### src/rtl/fsm_esteira_multiestacao_pkg.sv
// ============================================================================
// Module   : fsm_esteira_multiestacao_pkg
// Brief    : Shared state encodings and fault codes for the conveyor controller
// Revision : 1.0
// ============================================================================
`default_nettype none

package fsm_esteira_multiestacao_pkg;

  typedef enum logic [2:0] {
    ST_IDLE   = 3'd0,
    ST_MOVING = 3'd1,
    ST_PAUSED = 3'd2,
    ST_DONE   = 3'd3,
    ST_FAULT  = 3'd4
  } estado_t;

  localparam logic [1:0] FALHA_NENHUMA   = 2'd0;
  localparam logic [1:0] FALHA_INDICE    = 2'd1;
  localparam logic [1:0] FALHA_TIMEOUT   = 2'd2;
  localparam logic [1:0] FALHA_RESERVADA = 2'd3;

endpackage

`default_nettype wire

### src/rtl/fsm_esteira_multiestacao_if.sv
// ============================================================================
// Module   : fsm_esteira_multiestacao_if
// Brief    : Command/status/sensor bundle between fsm_mestre and the conveyor
// Revision : 1.0
// ============================================================================
`default_nettype none

interface fsm_esteira_multiestacao_if #(
  parameter int NUM_ESTACOES = 3,
  parameter int IDX_W        = 2
);
  logic                    cmd_mover;
  logic [IDX_W-1:0]        cmd_destino;
  logic                    cmd_abortar;
  logic                    cmd_limpar;
  logic [NUM_ESTACOES-1:0] sensores;
  logic                    alarme_rolha;
  logic                    motor_ativo;
  logic                    ocupado;
  logic                    tarefa_concluida;
  logic                    falha;
  logic [1:0]              codigo_falha;
  logic [IDX_W-1:0]        estacao_atual;

  modport master (
    output cmd_mover, cmd_destino, cmd_abortar, cmd_limpar, sensores, alarme_rolha,
    input  motor_ativo, ocupado, tarefa_concluida, falha, codigo_falha, estacao_atual
  );

  modport slave (
    input  cmd_mover, cmd_destino, cmd_abortar, cmd_limpar, sensores, alarme_rolha,
    output motor_ativo, ocupado, tarefa_concluida, falha, codigo_falha, estacao_atual
  );
endinterface

`default_nettype wire

### src/rtl/fsm_esteira_multiestacao_filtro_sensor_alvo.sv
// ============================================================================
// Module   : filtro_sensor_alvo
// Brief    : Selects the target station sensor and debounces it with a
//            saturating consecutive-high counter
// Revision : 1.0
// ============================================================================
`default_nettype none

module filtro_sensor_alvo
  import fsm_esteira_multiestacao_pkg::*;
#(
  parameter int NUM_ESTACOES  = 3,
  parameter int IDX_W         = 2,
  parameter int FILTRO_CICLOS = 4
) (
  input  logic                    clk,
  input  logic                    reset,
  input  logic                    limpar,
  input  logic [NUM_ESTACOES-1:0] sensor,
  input  logic [IDX_W-1:0]        dest,
  output logic                    aceito
);

  localparam int FW = $clog2(FILTRO_CICLOS + 1);
  localparam logic [FW-1:0] c_alvo = FW'(FILTRO_CICLOS);

  logic [FW-1:0] cnt_q, cnt_d;
  logic          w_bit;

  always_comb begin
    // Out-of-range indices never reach MOVING, but keep the mux well defined.
    w_bit = (int'(dest) < NUM_ESTACOES) ? sensor[dest] : 1'b0;
    if (limpar || !w_bit) begin
      cnt_d = '0;
    end else if (cnt_q == c_alvo) begin
      cnt_d = cnt_q;
    end else begin
      cnt_d = cnt_q + FW'(1);
    end
  end

  always_ff @(posedge clk or negedge reset) begin
    if (!reset) begin
      cnt_q <= '0;
    end else begin
      cnt_q <= cnt_d;
    end
  end

  assign aceito = (cnt_q == c_alvo);

endmodule

`default_nettype wire

### src/rtl/fsm_esteira_multiestacao.sv
// ============================================================================
// Module   : fsm_esteira_multiestacao
// Brief    : Multi-station conveyor controller with arrival filter, watchdog,
//            cork-alarm pause, abort and latched fault code
// Revision : 1.0
// ============================================================================
`default_nettype none

module fsm_esteira_multiestacao
  import fsm_esteira_multiestacao_pkg::*;
#(
  parameter int NUM_ESTACOES   = 3,
  parameter int IDX_W          = 2,
  parameter int FILTRO_CICLOS  = 4,
  parameter int TIMEOUT_CICLOS = 1000
) (
  input  logic                        clk,
  input  logic                        reset,
  fsm_esteira_multiestacao_if.slave   bus
);

  localparam int TW = $clog2(TIMEOUT_CICLOS + 1);
  localparam logic [TW-1:0] c_wd_max    = TW'(TIMEOUT_CICLOS);
  localparam logic [TW-1:0] c_wd_ultimo = TW'(TIMEOUT_CICLOS - 1);

  estado_t          estado_q, estado_d;
  logic [IDX_W-1:0] dest_q, dest_d;
  logic [TW-1:0]    wd_q, wd_d;
  logic             motor_q, motor_d;
  logic             ocupado_q, ocupado_d;
  logic             concl_q, concl_d;
  logic             falha_q, falha_d;
  logic [1:0]       codigo_q, codigo_d;
  logic [IDX_W-1:0] estacao_q, estacao_d;
  logic             w_aceito, w_limpar_filtro, w_timeout;

  filtro_sensor_alvo #(
    .NUM_ESTACOES  (NUM_ESTACOES),
    .IDX_W         (IDX_W),
    .FILTRO_CICLOS (FILTRO_CICLOS)
  ) u_filtro (
    .clk    (clk),
    .reset  (reset),
    .limpar (w_limpar_filtro),
    .sensor (bus.sensores),
    .dest   (dest_q),
    .aceito (w_aceito)
  );

  always_ff @(posedge clk or negedge reset) begin
    if (!reset) begin
      estado_q  <= ST_IDLE;
      dest_q    <= '0;
      wd_q      <= '0;
      motor_q   <= 1'b0;
      ocupado_q <= 1'b0;
      concl_q   <= 1'b0;
      falha_q   <= 1'b0;
      codigo_q  <= FALHA_NENHUMA;
      estacao_q <= '0;
    end else begin
      estado_q  <= estado_d;
      dest_q    <= dest_d;
      wd_q      <= wd_d;
      motor_q   <= motor_d;
      ocupado_q <= ocupado_d;
      concl_q   <= concl_d;
      falha_q   <= falha_d;
      codigo_q  <= codigo_d;
      estacao_q <= estacao_d;
    end
  end

  // Watchdog fires on the last permitted MOVING cycle, so MOVING lasts exactly TIMEOUT_CICLOS.
  always_comb begin
    estado_d  = estado_q;
    dest_d    = dest_q;
    w_timeout = (wd_q == c_wd_ultimo);
    case (estado_q)
      ST_IDLE: begin
        if (bus.cmd_mover) begin
          dest_d   = bus.cmd_destino;
          estado_d = (int'(bus.cmd_destino) >= NUM_ESTACOES) ? ST_FAULT : ST_MOVING;
        end
      end
      ST_MOVING: begin
        if (bus.cmd_abortar)       estado_d = ST_IDLE;
        else if (w_aceito)         estado_d = ST_DONE;
        else if (w_timeout)        estado_d = ST_FAULT;
        else if (bus.alarme_rolha) estado_d = ST_PAUSED;
      end
      ST_PAUSED: begin
        if (bus.cmd_abortar)        estado_d = ST_IDLE;
        else if (!bus.alarme_rolha) estado_d = ST_MOVING;
      end
      ST_DONE:  estado_d = ST_IDLE;
      ST_FAULT: if (bus.cmd_limpar) estado_d = ST_IDLE;
      default:  estado_d = ST_IDLE;
    endcase

    case (estado_q)
      ST_MOVING: wd_d = (wd_q == c_wd_max) ? wd_q : wd_q + TW'(1);
      ST_PAUSED: wd_d = wd_q;
      default:   wd_d = '0;
    endcase

    // Count only cycles spent in MOVING that stay in MOVING; the command cycle is excluded.
    w_limpar_filtro = (estado_q != ST_MOVING) || (estado_d != ST_MOVING);
  end

  always_comb begin
    motor_d   = (estado_d == ST_MOVING);
    ocupado_d = (estado_d == ST_MOVING) || (estado_d == ST_PAUSED);
    concl_d   = (estado_d == ST_DONE);
    falha_d   = (estado_d == ST_FAULT);
    estacao_d = (estado_d == ST_DONE) ? dest_q : estacao_q;
    codigo_d  = codigo_q;
    if ((estado_q != ST_FAULT) && (estado_d == ST_FAULT)) begin
      codigo_d = (estado_q == ST_IDLE) ? FALHA_INDICE : FALHA_TIMEOUT;
    end else if ((estado_q == ST_FAULT) && (estado_d == ST_IDLE)) begin
      codigo_d = FALHA_NENHUMA;
    end
  end

  assign bus.motor_ativo      = motor_q;
  assign bus.ocupado          = ocupado_q;
  assign bus.tarefa_concluida = concl_q;
  assign bus.falha            = falha_q;
  assign bus.codigo_falha     = codigo_q;
  assign bus.estacao_atual    = estacao_q;

endmodule

`default_nettype wire

### src/flat_wrapper.sv
// flat-port wrapper written by rule: the top's interface ports become plain ports
module fsm_esteira_multiestacao_flat import fsm_esteira_multiestacao_pkg::*;
#(
  parameter int NUM_ESTACOES   = 3,
  parameter int IDX_W          = 2,
  parameter int FILTRO_CICLOS  = 4,
  parameter int TIMEOUT_CICLOS = 1000
)
  (clk, reset, bus_cmd_mover, bus_cmd_destino, bus_cmd_abortar, bus_cmd_limpar, bus_sensores, bus_alarme_rolha, bus_motor_ativo, bus_ocupado, bus_tarefa_concluida, bus_falha, bus_codigo_falha, bus_estacao_atual);
  fsm_esteira_multiestacao_if #(.NUM_ESTACOES(NUM_ESTACOES), .IDX_W(IDX_W)) bus_i ();
  input  logic clk;
  input  logic reset;
  input wire logic [$bits(bus_i.cmd_mover)-1:0] bus_cmd_mover;
  input wire logic [$bits(bus_i.cmd_destino)-1:0] bus_cmd_destino;
  input wire logic [$bits(bus_i.cmd_abortar)-1:0] bus_cmd_abortar;
  input wire logic [$bits(bus_i.cmd_limpar)-1:0] bus_cmd_limpar;
  input wire logic [$bits(bus_i.sensores)-1:0] bus_sensores;
  input wire logic [$bits(bus_i.alarme_rolha)-1:0] bus_alarme_rolha;
  output wire logic [$bits(bus_i.motor_ativo)-1:0] bus_motor_ativo;
  output wire logic [$bits(bus_i.ocupado)-1:0] bus_ocupado;
  output wire logic [$bits(bus_i.tarefa_concluida)-1:0] bus_tarefa_concluida;
  output wire logic [$bits(bus_i.falha)-1:0] bus_falha;
  output wire logic [$bits(bus_i.codigo_falha)-1:0] bus_codigo_falha;
  output wire logic [$bits(bus_i.estacao_atual)-1:0] bus_estacao_atual;
  assign bus_i.cmd_mover = bus_cmd_mover;
  assign bus_i.cmd_destino = bus_cmd_destino;
  assign bus_i.cmd_abortar = bus_cmd_abortar;
  assign bus_i.cmd_limpar = bus_cmd_limpar;
  assign bus_i.sensores = bus_sensores;
  assign bus_i.alarme_rolha = bus_alarme_rolha;
  assign bus_motor_ativo = bus_i.motor_ativo;
  assign bus_ocupado = bus_i.ocupado;
  assign bus_tarefa_concluida = bus_i.tarefa_concluida;
  assign bus_falha = bus_i.falha;
  assign bus_codigo_falha = bus_i.codigo_falha;
  assign bus_estacao_atual = bus_i.estacao_atual;
  fsm_esteira_multiestacao #(.NUM_ESTACOES(NUM_ESTACOES), .IDX_W(IDX_W), .FILTRO_CICLOS(FILTRO_CICLOS), .TIMEOUT_CICLOS(TIMEOUT_CICLOS)) u_core (.clk(clk), .reset(reset), .bus(bus_i));
endmodule
### config.mk
export PLATFORM = asap7
export DESIGN_NAME = fsm_esteira_multiestacao_flat
export DESIGN_NICKNAME = d
export VERILOG_FILES = /design/src/rtl/fsm_esteira_multiestacao_pkg.sv /design/src/rtl/fsm_esteira_multiestacao_if.sv /design/src/rtl/fsm_esteira_multiestacao_filtro_sensor_alvo.sv /design/src/rtl/fsm_esteira_multiestacao.sv /design/src/flat_wrapper.sv
export SDC_FILE = /design/constraint.sdc
export NUM_CORES = 1
export LEC_CHECK = 0
export BUFFER_PORTS_ARGS = -buffer_cell BUFx2_ASAP7_75t_R
export CAP_MARGIN = 0
export CORE_MARGIN = 0.75
export CORE_UTILIZATION = 25
export CORNER = TC
export CTS_BUF_LIST = BUFx2_ASAP7_75t_R BUFx4_ASAP7_75t_R BUFx8_ASAP7_75t_R
export CTS_CLUSTER_SIZE = 8
export DETAILED_ROUTE_END_ITERATION = 10
export PLACE_DENSITY = 0.49
export RECOVER_POWER = 100
export SLEW_MARGIN = 20
export SYNTH_ARGS = -nofsm -noshare
export SYNTH_HDL_FRONTEND = slang
export SYNTH_SLANG_ARGS = --single-unit
### constraint.sdc
# times in ps, capacitances in fF
create_clock -name clk -period 235 [get_ports clk]
set_input_delay 70.5 -clock clk [delete_from_list [all_inputs] [get_ports clk]]
set_output_delay 70.5 -clock clk [all_outputs]
set_load 1 [all_outputs]
==> results of run 1 <==
power by group:
group	total [µW]	internal, µW	switching (µW)	leakage, µW
registers	99.9	92.2	7.72	0.00373
clock network	53.6	14.5	39.1	0.000256
logic	86.7	47.0	39.7	0.0190
total	240	154	86.6	0.0230
worst register-to-register path: stages (launching register included):
cell	delay, ps
DFFASRHQNx1_ASAP7_75t_R	84
INVx1_ASAP7_75t_R	23
AND4x2_ASAP7_75t_R	40
NAND2x1_ASAP7_75t_R	14
OR5x2_ASAP7_75t_R	60
AO33x2_ASAP7_75t_R	45
what timing repair did:
item / CTS / global route
endpoints found under the hold margin: 0 / 0
setup endpoints to repair: 18 / 19
resized for setup: 7 / 3
pin swaps: 19 / 8
setup buffers: 8 / 3
metrics by stage:
stage          utilization (%)  std cells  setup TNS, ps
3_3_place_gp              34.4        271           -230
2_1_floorplan                -        163           -134
3_5_place_dp              34.4        271           -237
4_1_cts                   35.9        282           -210
6_report                  36.3        285           -242
5_1_grt                   36.3        285           -385
path summary, 6_finish.rpt:
check	end	slack (ps)	start
min in group clk	u_core.bus.codigo_falha[1]$_DFFE_PN0P_	49	bus_cmd_destino[0]
max in group asynchronous	u_core.wd_q[8]$_DFFE_PN0P_	176	reset
worst max register to register	u_core.bus.codigo_falha[0]$_DFFE_PN0P_	-28	u_core.wd_q[0]$_DFFE_PN0P_
worst min-delay path	u_core.bus.estacao_atual[0]$_DFFE_PN0P_	26	reset
worst max-delay path	u_core.bus.codigo_falha[0]$_DFFE_PN0P_	-28	u_core.wd_q[0]$_DFFE_PN0P_
worst min register to register	u_core.bus.codigo_falha[1]$_DFFE_PN0P_	54	u_core.bus.codigo_falha[1]$_DFFE_PN0P_
cells by family after synthesis:
family | Yosys count | synth area share (%)
XOR/XNOR | 6 | 4.90
other | 1 | 0.219
flip-flops | 25 | 47.5
AO/OA/AOI/OAI | 24 | 13.3
buffers and inverters | 29 | 7.17
AND/OR/NAND/NOR | 54 | 26.8
synthesized netlist by cell type:
cell type,number
AND4x1_ASAP7_75t_R,5
XNOR2x1_ASAP7_75t_R,1
AND5x1_ASAP7_75t_R,1
OR5x1_ASAP7_75t_R,1
INVx1_ASAP7_75t_R,23
BUFx2_ASAP7_75t_R,1
OA21x2_ASAP7_75t_R,4
OR3x1_ASAP7_75t_R,5
AND3x1_ASAP7_75t_R,11
AND4x2_ASAP7_75t_R,1
XNOR2x2_ASAP7_75t_R,3
XOR2x2_ASAP7_75t_R,2
OAI21x1_ASAP7_75t_R,5
OR4x1_ASAP7_75t_R,1
DFFASRHQNx1_ASAP7_75t_R,25
AO32x1_ASAP7_75t_R,2
BUFx3_ASAP7_75t_R,2
INVx2_ASAP7_75t_R,3
OR5x2_ASAP7_75t_R,1
AO221x1_ASAP7_75t_R,1
NOR2x1_ASAP7_75t_R,3
AND5x2_ASAP7_75t_R,2
NAND2x1_ASAP7_75t_R,9
AO33x2_ASAP7_75t_R,1
AND2x2_ASAP7_75t_R,10
AO21x1_ASAP7_75t_R,9
TIEHIx1_ASAP7_75t_R,1
AO211x2_ASAP7_75t_R,1
OR2x2_ASAP7_75t_R,4
AOI21x1_ASAP7_75t_R,1
metal layers:
metal | wire (µm) | global-route usage, % | part of all wire [%] | up-vias
M7 | 0 | 0 | 0 | -
M6 | 0 | 0 | 0 | 0
M5 | 10 | 1.23 | 2.7 | 0
M4 | 23 | 1.70 | 6.1 | 10
M3 | 184 | 9.25 | 49 | 53
M2 | 157 | 10.2 | 42 | 800
M1 | - | - | - | 602
cell usage in the layout, fill, tap and decap left out, drive strengths merged, types with 4 or more instances in the layout:
cell / instances
BUF: 60
INV: 27
DFFASRHQN: 25
TIEHI: 25
AND3: 11
AND2: 10
NAND2: 9
AO21: 9
AND4: 6
OR3: 5
OAI21: 5
OA21: 4
XNOR2: 4
OR2: 4
state kept, by name, indices dropped and copies added, names as in the netlist, 2 cells and up:
| name | flops |
|---|---|
| u_core.bus.codigo_falha | 2 |
| u_core.dest_q | 2 |
| u_core.estado_q | 2 |
| u_core.bus.estacao_atual | 2 |
| u_core.u_filtro.cnt_q | 3 |
| u_core.wd_q | 10 |
layout make-up:
class                   count  area [µm²]
tie cells                  25        1.09
multi-input cells          84        9.21
fillers                   388        49.0
clock buffers               3       0.219
flip-flops and latches     25        9.48
repair buffers             57        4.81
clock inverters             1      0.0583
inverters                  26        1.21
well taps                  64        1.87
==> flow_summary.json, run 1 <==
{
  "outcome": "finished, violations left",
  "failed_checks": "negative setup slack",
  "vias_in_the_first_global_route": 1443,
  "ys_top_cells_by_area": "DFFASRHQNx1_ASAP7_75t_R, INVx1_ASAP7_75t_R, AND3x1_ASAP7_75t_R",
  "ys_seq_elements": 25,
  "finalSetupViolCount": 16,
  "area.growth.synth_to_final_pct": 40.2,
  "arrival_ps": 314,
  "placement.io_buffers": 18,
  "maxCapViolations": 0,
  "post-route-cell-area_um2": 27.9,
  "layout_setup_ws_ps": -28.0,
  "clk_transition_reported_paths_ps": 45,
  "cp_slowest_stage_delay_ps": 84,
  "floorplan.io_pins": 19,
  "gp_congestion": 0.544,
  "synth.yosys.seq_area_share_pct": 47.5,
  "clockBufferDepth": 2,
  "fin_nets": 233,
  "floorplan.die_area_um2": 109,
  "timing.reg2reg.worst_path_depth": 5,
  "timing.critical_path.from_type": "flip-flop",
  "overall_power_uw": 240,
  "antenna_violating_nets_post_route": 0,
  "grt_total_ovfl": 0,
  "yosys.area.top_type": "DFFASRHQNx1_ASAP7_75t_R",
  "die_w_um": 10.4,
  "required_ps": 286,
  "post_synth_num_cell_types": 30,
  "placed_cell_area_um2": 26.4,
  "tightest_slew_ps": 113,
  "worst_hold_slack_ps": 25.8,
  "clkLatencyLatePin_ps": 51,
  "tritoncts": "built",
  "post-place-ws_ps": -29.8,
  "fraction_of_layout_instances_using_a_drive_strength_above_1_pct": 44.3,
  "detail_route.iter0.violations": 11,
  "critPathCaptureType": "flip-flop",
  "grt_max_degree": 26,
  "diodes": 0,
  "wl_um": 375,
  "wire_length_of_the_first_global_routing_pass_um": 656,
  "path_delay_family": "simple AND/OR/NAND/NOR gates",
  "synth.cell_area_um2": 19.9,
  "hold_class": "input port to asynchronous set/reset pin",
  "worst-path-buf-inv": 1,
  "min_period_over_period_pct": 112,
  "synth.top_cell.area_share_pct": 47.5,
  "tritoncts_num_sinks": 25,
  "floorplan.core_area_um2": 77.0,
  "routed_wire_length_per_instance_um": 1.32,
  "grt_util_all_layers_pct": 4.60,
  "worst_slew_margin_rel_pct": 64.6,
  "finalMaxSlewViolations": 0,
  "timing.critical_path.depth": 5,
  "rsz0062_at_grt": "true",
  "viasPerCell": 5.14,
  "numCtsBuffers": 3,
  "detailedPlacementHpwl_um": 277,
  "cellLeakagePower_uw": 0.0230,
  "cts_htree_levels": 1,
  "worstSetupPathType": "flip-flop to flip-flop",
  "route.vias.total": 1465,
  "fmax_ghz": 3.80,
  "drc": 0,
  "worst-path-max-fanout": 6,
  "pwr_density_cell_nw_per_um2": 8590,
  "num_rows": 32,
  "die_h_um": 10.4,
  "vdd_drop_max_mv": 2.58,
  "ctsRootBufferMaster": "BUFx2_ASAP7_75t_R",
  "syn-instance-count": 139,
  "avgSynthCellArea_um2": 0.143,
  "timing.critical_path.slowest_stage_cell": "DFFASRHQNx1_ASAP7_75t_R",
  "timing.clock.skew_ps": 5.98,
  "crit_chain": "INVx1 > AND4x2 > NAND2x1 > OR5x2 > AO33x2",
  "synth-warning-count": 1,
  "initial_utilization_pct": 25.9,
  "timing.final.hold_violations": 0,
  "holdBufCountCts": 0,
  "final_period_minus_worst_setup_slack_ps": 263,
  "dr.pass1.iters": 3
}
Note: power is estimated with default switching activity, not from simulation.
==> run 2: changes to the inputs <==
GPL_TIMING_DRIVEN = 0   (was unset)
==> run 2 against run 1 <==
  * The run still ends with negative setup slack unresolved
  * Flip-flop and latch count did not move
  * Global-route usage fell by 0.18 points
  * Die area unchanged
  * Setup slack worse by 0.41 ps
  * Largest cell class unchanged
  * Largest power group unchanged
==> flow_summary.json, run 2 (synthesis results as in run 1) <==
{
  "endpoint_of_the_worst_register_to_register_path": "u_core.wd_q[9]$_DFFE_PN0P_",
  "worstReg2RegStart": "u_core.wd_q[0]$_DFFE_PN0P_",
  "max_ffs_per_register": 10,
  "cp_slowest_stage_delay_ps": 85,
  "timing.final.hold_violations": 0,
  "pwr_density_cell_nw_per_um2": 9020,
  "overall_power_uw": 238,
  "worst-path-max-fanout": 6,
  "tightest_slew_ps": 113,
  "timing.clock.skew_ps": 7.15,
  "viasPerCell": 5.44,
  "vias_in_the_first_global_route": 1332,
  "detail_route.wirelength.m2_um": 154,
  "crit_chain": "OR5x1 > AO211x2 > OR4x1 > XNOR2x1 > AND2x2",
  "worstSetupPathType": "flip-flop to flip-flop",
  "maxCapViolations": 0,
  "reg2reg_setup_slack_ps": -28,
  "clk_transition_reported_paths_ps": 48,
  "regMostFlops": "u_core.wd_q",
  "diodes": 0,
  "min_period_over_period_pct": 112,
  "floorplan.io_pins": 19,
  "worst_slew_margin_rel_pct": 64.8,
  "clkLatencyLatePin_ps": 53,
  "vdd_drop_max_mv": 2.29,
  "m4_length_um": 25,
  "area.growth.synth_to_final_pct": 32.5,
  "wl_um": 364,
  "fraction_of_layout_instances_using_a_drive_strength_above_1_pct": 38.2,
  "routed_wire_length_per_instance_um": 1.38,
  "required_ps": 276,
  "cts_htree_levels": 1,
  "gp_congestion": 0.533,
  "fin_setup_tns_ps": -255,
  "holdBufCountCts": 0,
  "fmax_ghz": 3.80,
  "outcome": "finished, violations left",
  "post-place-ws_ps": -36.8,
  "tritoncts": "built",
  "failed_checks": "negative setup slack",
  "critPathCaptureType": "flip-flop",
  "worst_hold_slack_ps": 26.6,
  "layout_top_registers": "u_core.wd_q: 10 flops, u_core.u_filtro.cnt_q: 3 flops",
  "finalSetupViolCount": 17,
  "initial_utilization_pct": 25.9,
  "placement.io_buffers": 18,
  "num_rows": 32,
  "mostFrequentLayoutCells": "DFFASRHQNx1_ASAP7_75t_R, TIEHIx1_ASAP7_75t_R, INVx1_ASAP7_75t_R, BUFx2_ASAP7_75t_R, BUFx3_ASAP7_75t_R",
  "fin_nets": 211,
  "numCtsBuffers": 3,
  "ctsRootBufferMaster": "BUFx2_ASAP7_75t_R",
  "die_w_um": 10.4,
  "detail_route.iter0.violations": 29,
  "detailedPlacementHpwl_um": 254,
  "arrival_ps": 304,
  "timing.critical_path.from_type": "flip-flop",
  "grt_max_degree": 26,
  "clockBufferDepth": 2,
  "hold_class": "input port to asynchronous set/reset pin",
  "floorplan.die_area_um2": 109,
  "grt_total_ovfl": 0,
  "route.m3.wl_um": 175,
  "timing.reg2reg.worst_path_depth": 5,
  "cellLeakagePower_uw": 0.0198,
  "route.vias.total": 1430,
  "tritoncts_num_sinks": 25,
  "timing.critical_path.slowest_stage_cell": "DFFASRHQNx1_ASAP7_75t_R",
  "final_period_minus_worst_setup_slack_ps": 263,
  "floorplan.core_area_um2": 77.0,
  "dr.pass1.iters": 2,
  "rsz0062_at_grt": "true",
  "antenna_violating_nets_post_route": 0,
  "drc": 0,
  "wire_length_of_the_first_global_routing_pass_um": 626,
  "layout_setup_ws_ps": -28.4,
  "grt_util_all_layers_pct": 4.43,
  "finalMaxSlewViolations": 0,
  "die_h_um": 10.4
}
## run 2: cell count changes in the layout (fill, tap and decap cells not counted), sizes merged
cell | before | now
BUF | 60 | 38
## run 2: worst max-delay path: cells and delay by family, from the launching register on
kind            cells  cell delay (ps)
compound gates      1               32
xor+xnor            1               15
flops               1               85
simple gates        3              121
## run 2: timing repair
action,CTS,global route
endpoints found under the setup margin,20,21
gates cloned,1,0
pin swaps,13,10
gates resized for setup,10,7
setup buffers,13,1
## run 2: final cells by class
class	count	area [µm²]
Buffer	2	0.160
Clock buffer	3	0.219
Clock inverter	1	0.0875
Fill cell	423	50.6
Inverter	26	1.22
Multi-Input combinational cell	84	9.36
Sequential cell	25	9.48
Tap cell	64	1.87
Tie cell	25	1.09
Timing Repair Buffer	33	2.92
## run 2: worst max path at each step
stage | start | to | slack (ps) | depth (start not counted)
global route | u_core.wd_q[0]$_DFFE_PN0P_ | u_core.wd_q[9]$_DFFE_PN0P_ | -36 | 5
finish | u_core.wd_q[0]$_DFFE_PN0P_ | u_core.wd_q[9]$_DFFE_PN0P_ | -28 | 5
global placement | u_core.estado_q[0]$_DFF_PN0_ | u_core.u_filtro.cnt_q[2]$_DFF_PN0_ | -39 | 6
CTS | u_core.wd_q[0]$_DFFE_PN0P_ | u_core.bus.codigo_falha[0]$_DFFE_PN0P_ | -30 | 5
floorplan | u_core.estado_q[0]$_DFF_PN0_ | u_core.u_filtro.cnt_q[2]$_DFF_PN0_ | -24 | 6
detailed placement | u_core.estado_q[0]$_DFF_PN0_ | u_core.u_filtro.cnt_q[2]$_DFF_PN0_ | -37 | 6
## run 2: layer usage
metal | track usage, % | share of wire [%] | vias to the layer above
M5 | 1.08 | 2.2 | 0
M1 | - | - | 558
M4 | 1.78 | 6.9 | 10
M7 | 0 | 0 | -
M2 | 9.92 | 42 | 812
M6 | 0 | 0 | 0
M3 | 8.77 | 48 | 50
## run 2: where the power goes
group,internal [µW],leakage (µW),switching [µW]
Combinational,42.2,0.0158,39.1
Sequential,92.2,0.00373,7.87
Clock,15.5,0.000307,41.3
## run 2: through the flow
| stage | utilization, % | instance area [µm²] | cells |
|---|---|---|---|
| 3_3_place_gp | 31.4 | 24.2 | 245 |
| 3_5_place_dp | 31.4 | 24.2 | 245 |
| 6_report | 34.3 | 26.4 | 263 |
| 4_1_cts | 33.8 | 26.0 | 262 |
| 5_1_grt | 34.3 | 26.4 | 263 |
| 2_1_floorplan | - | 21.0 | 163 |
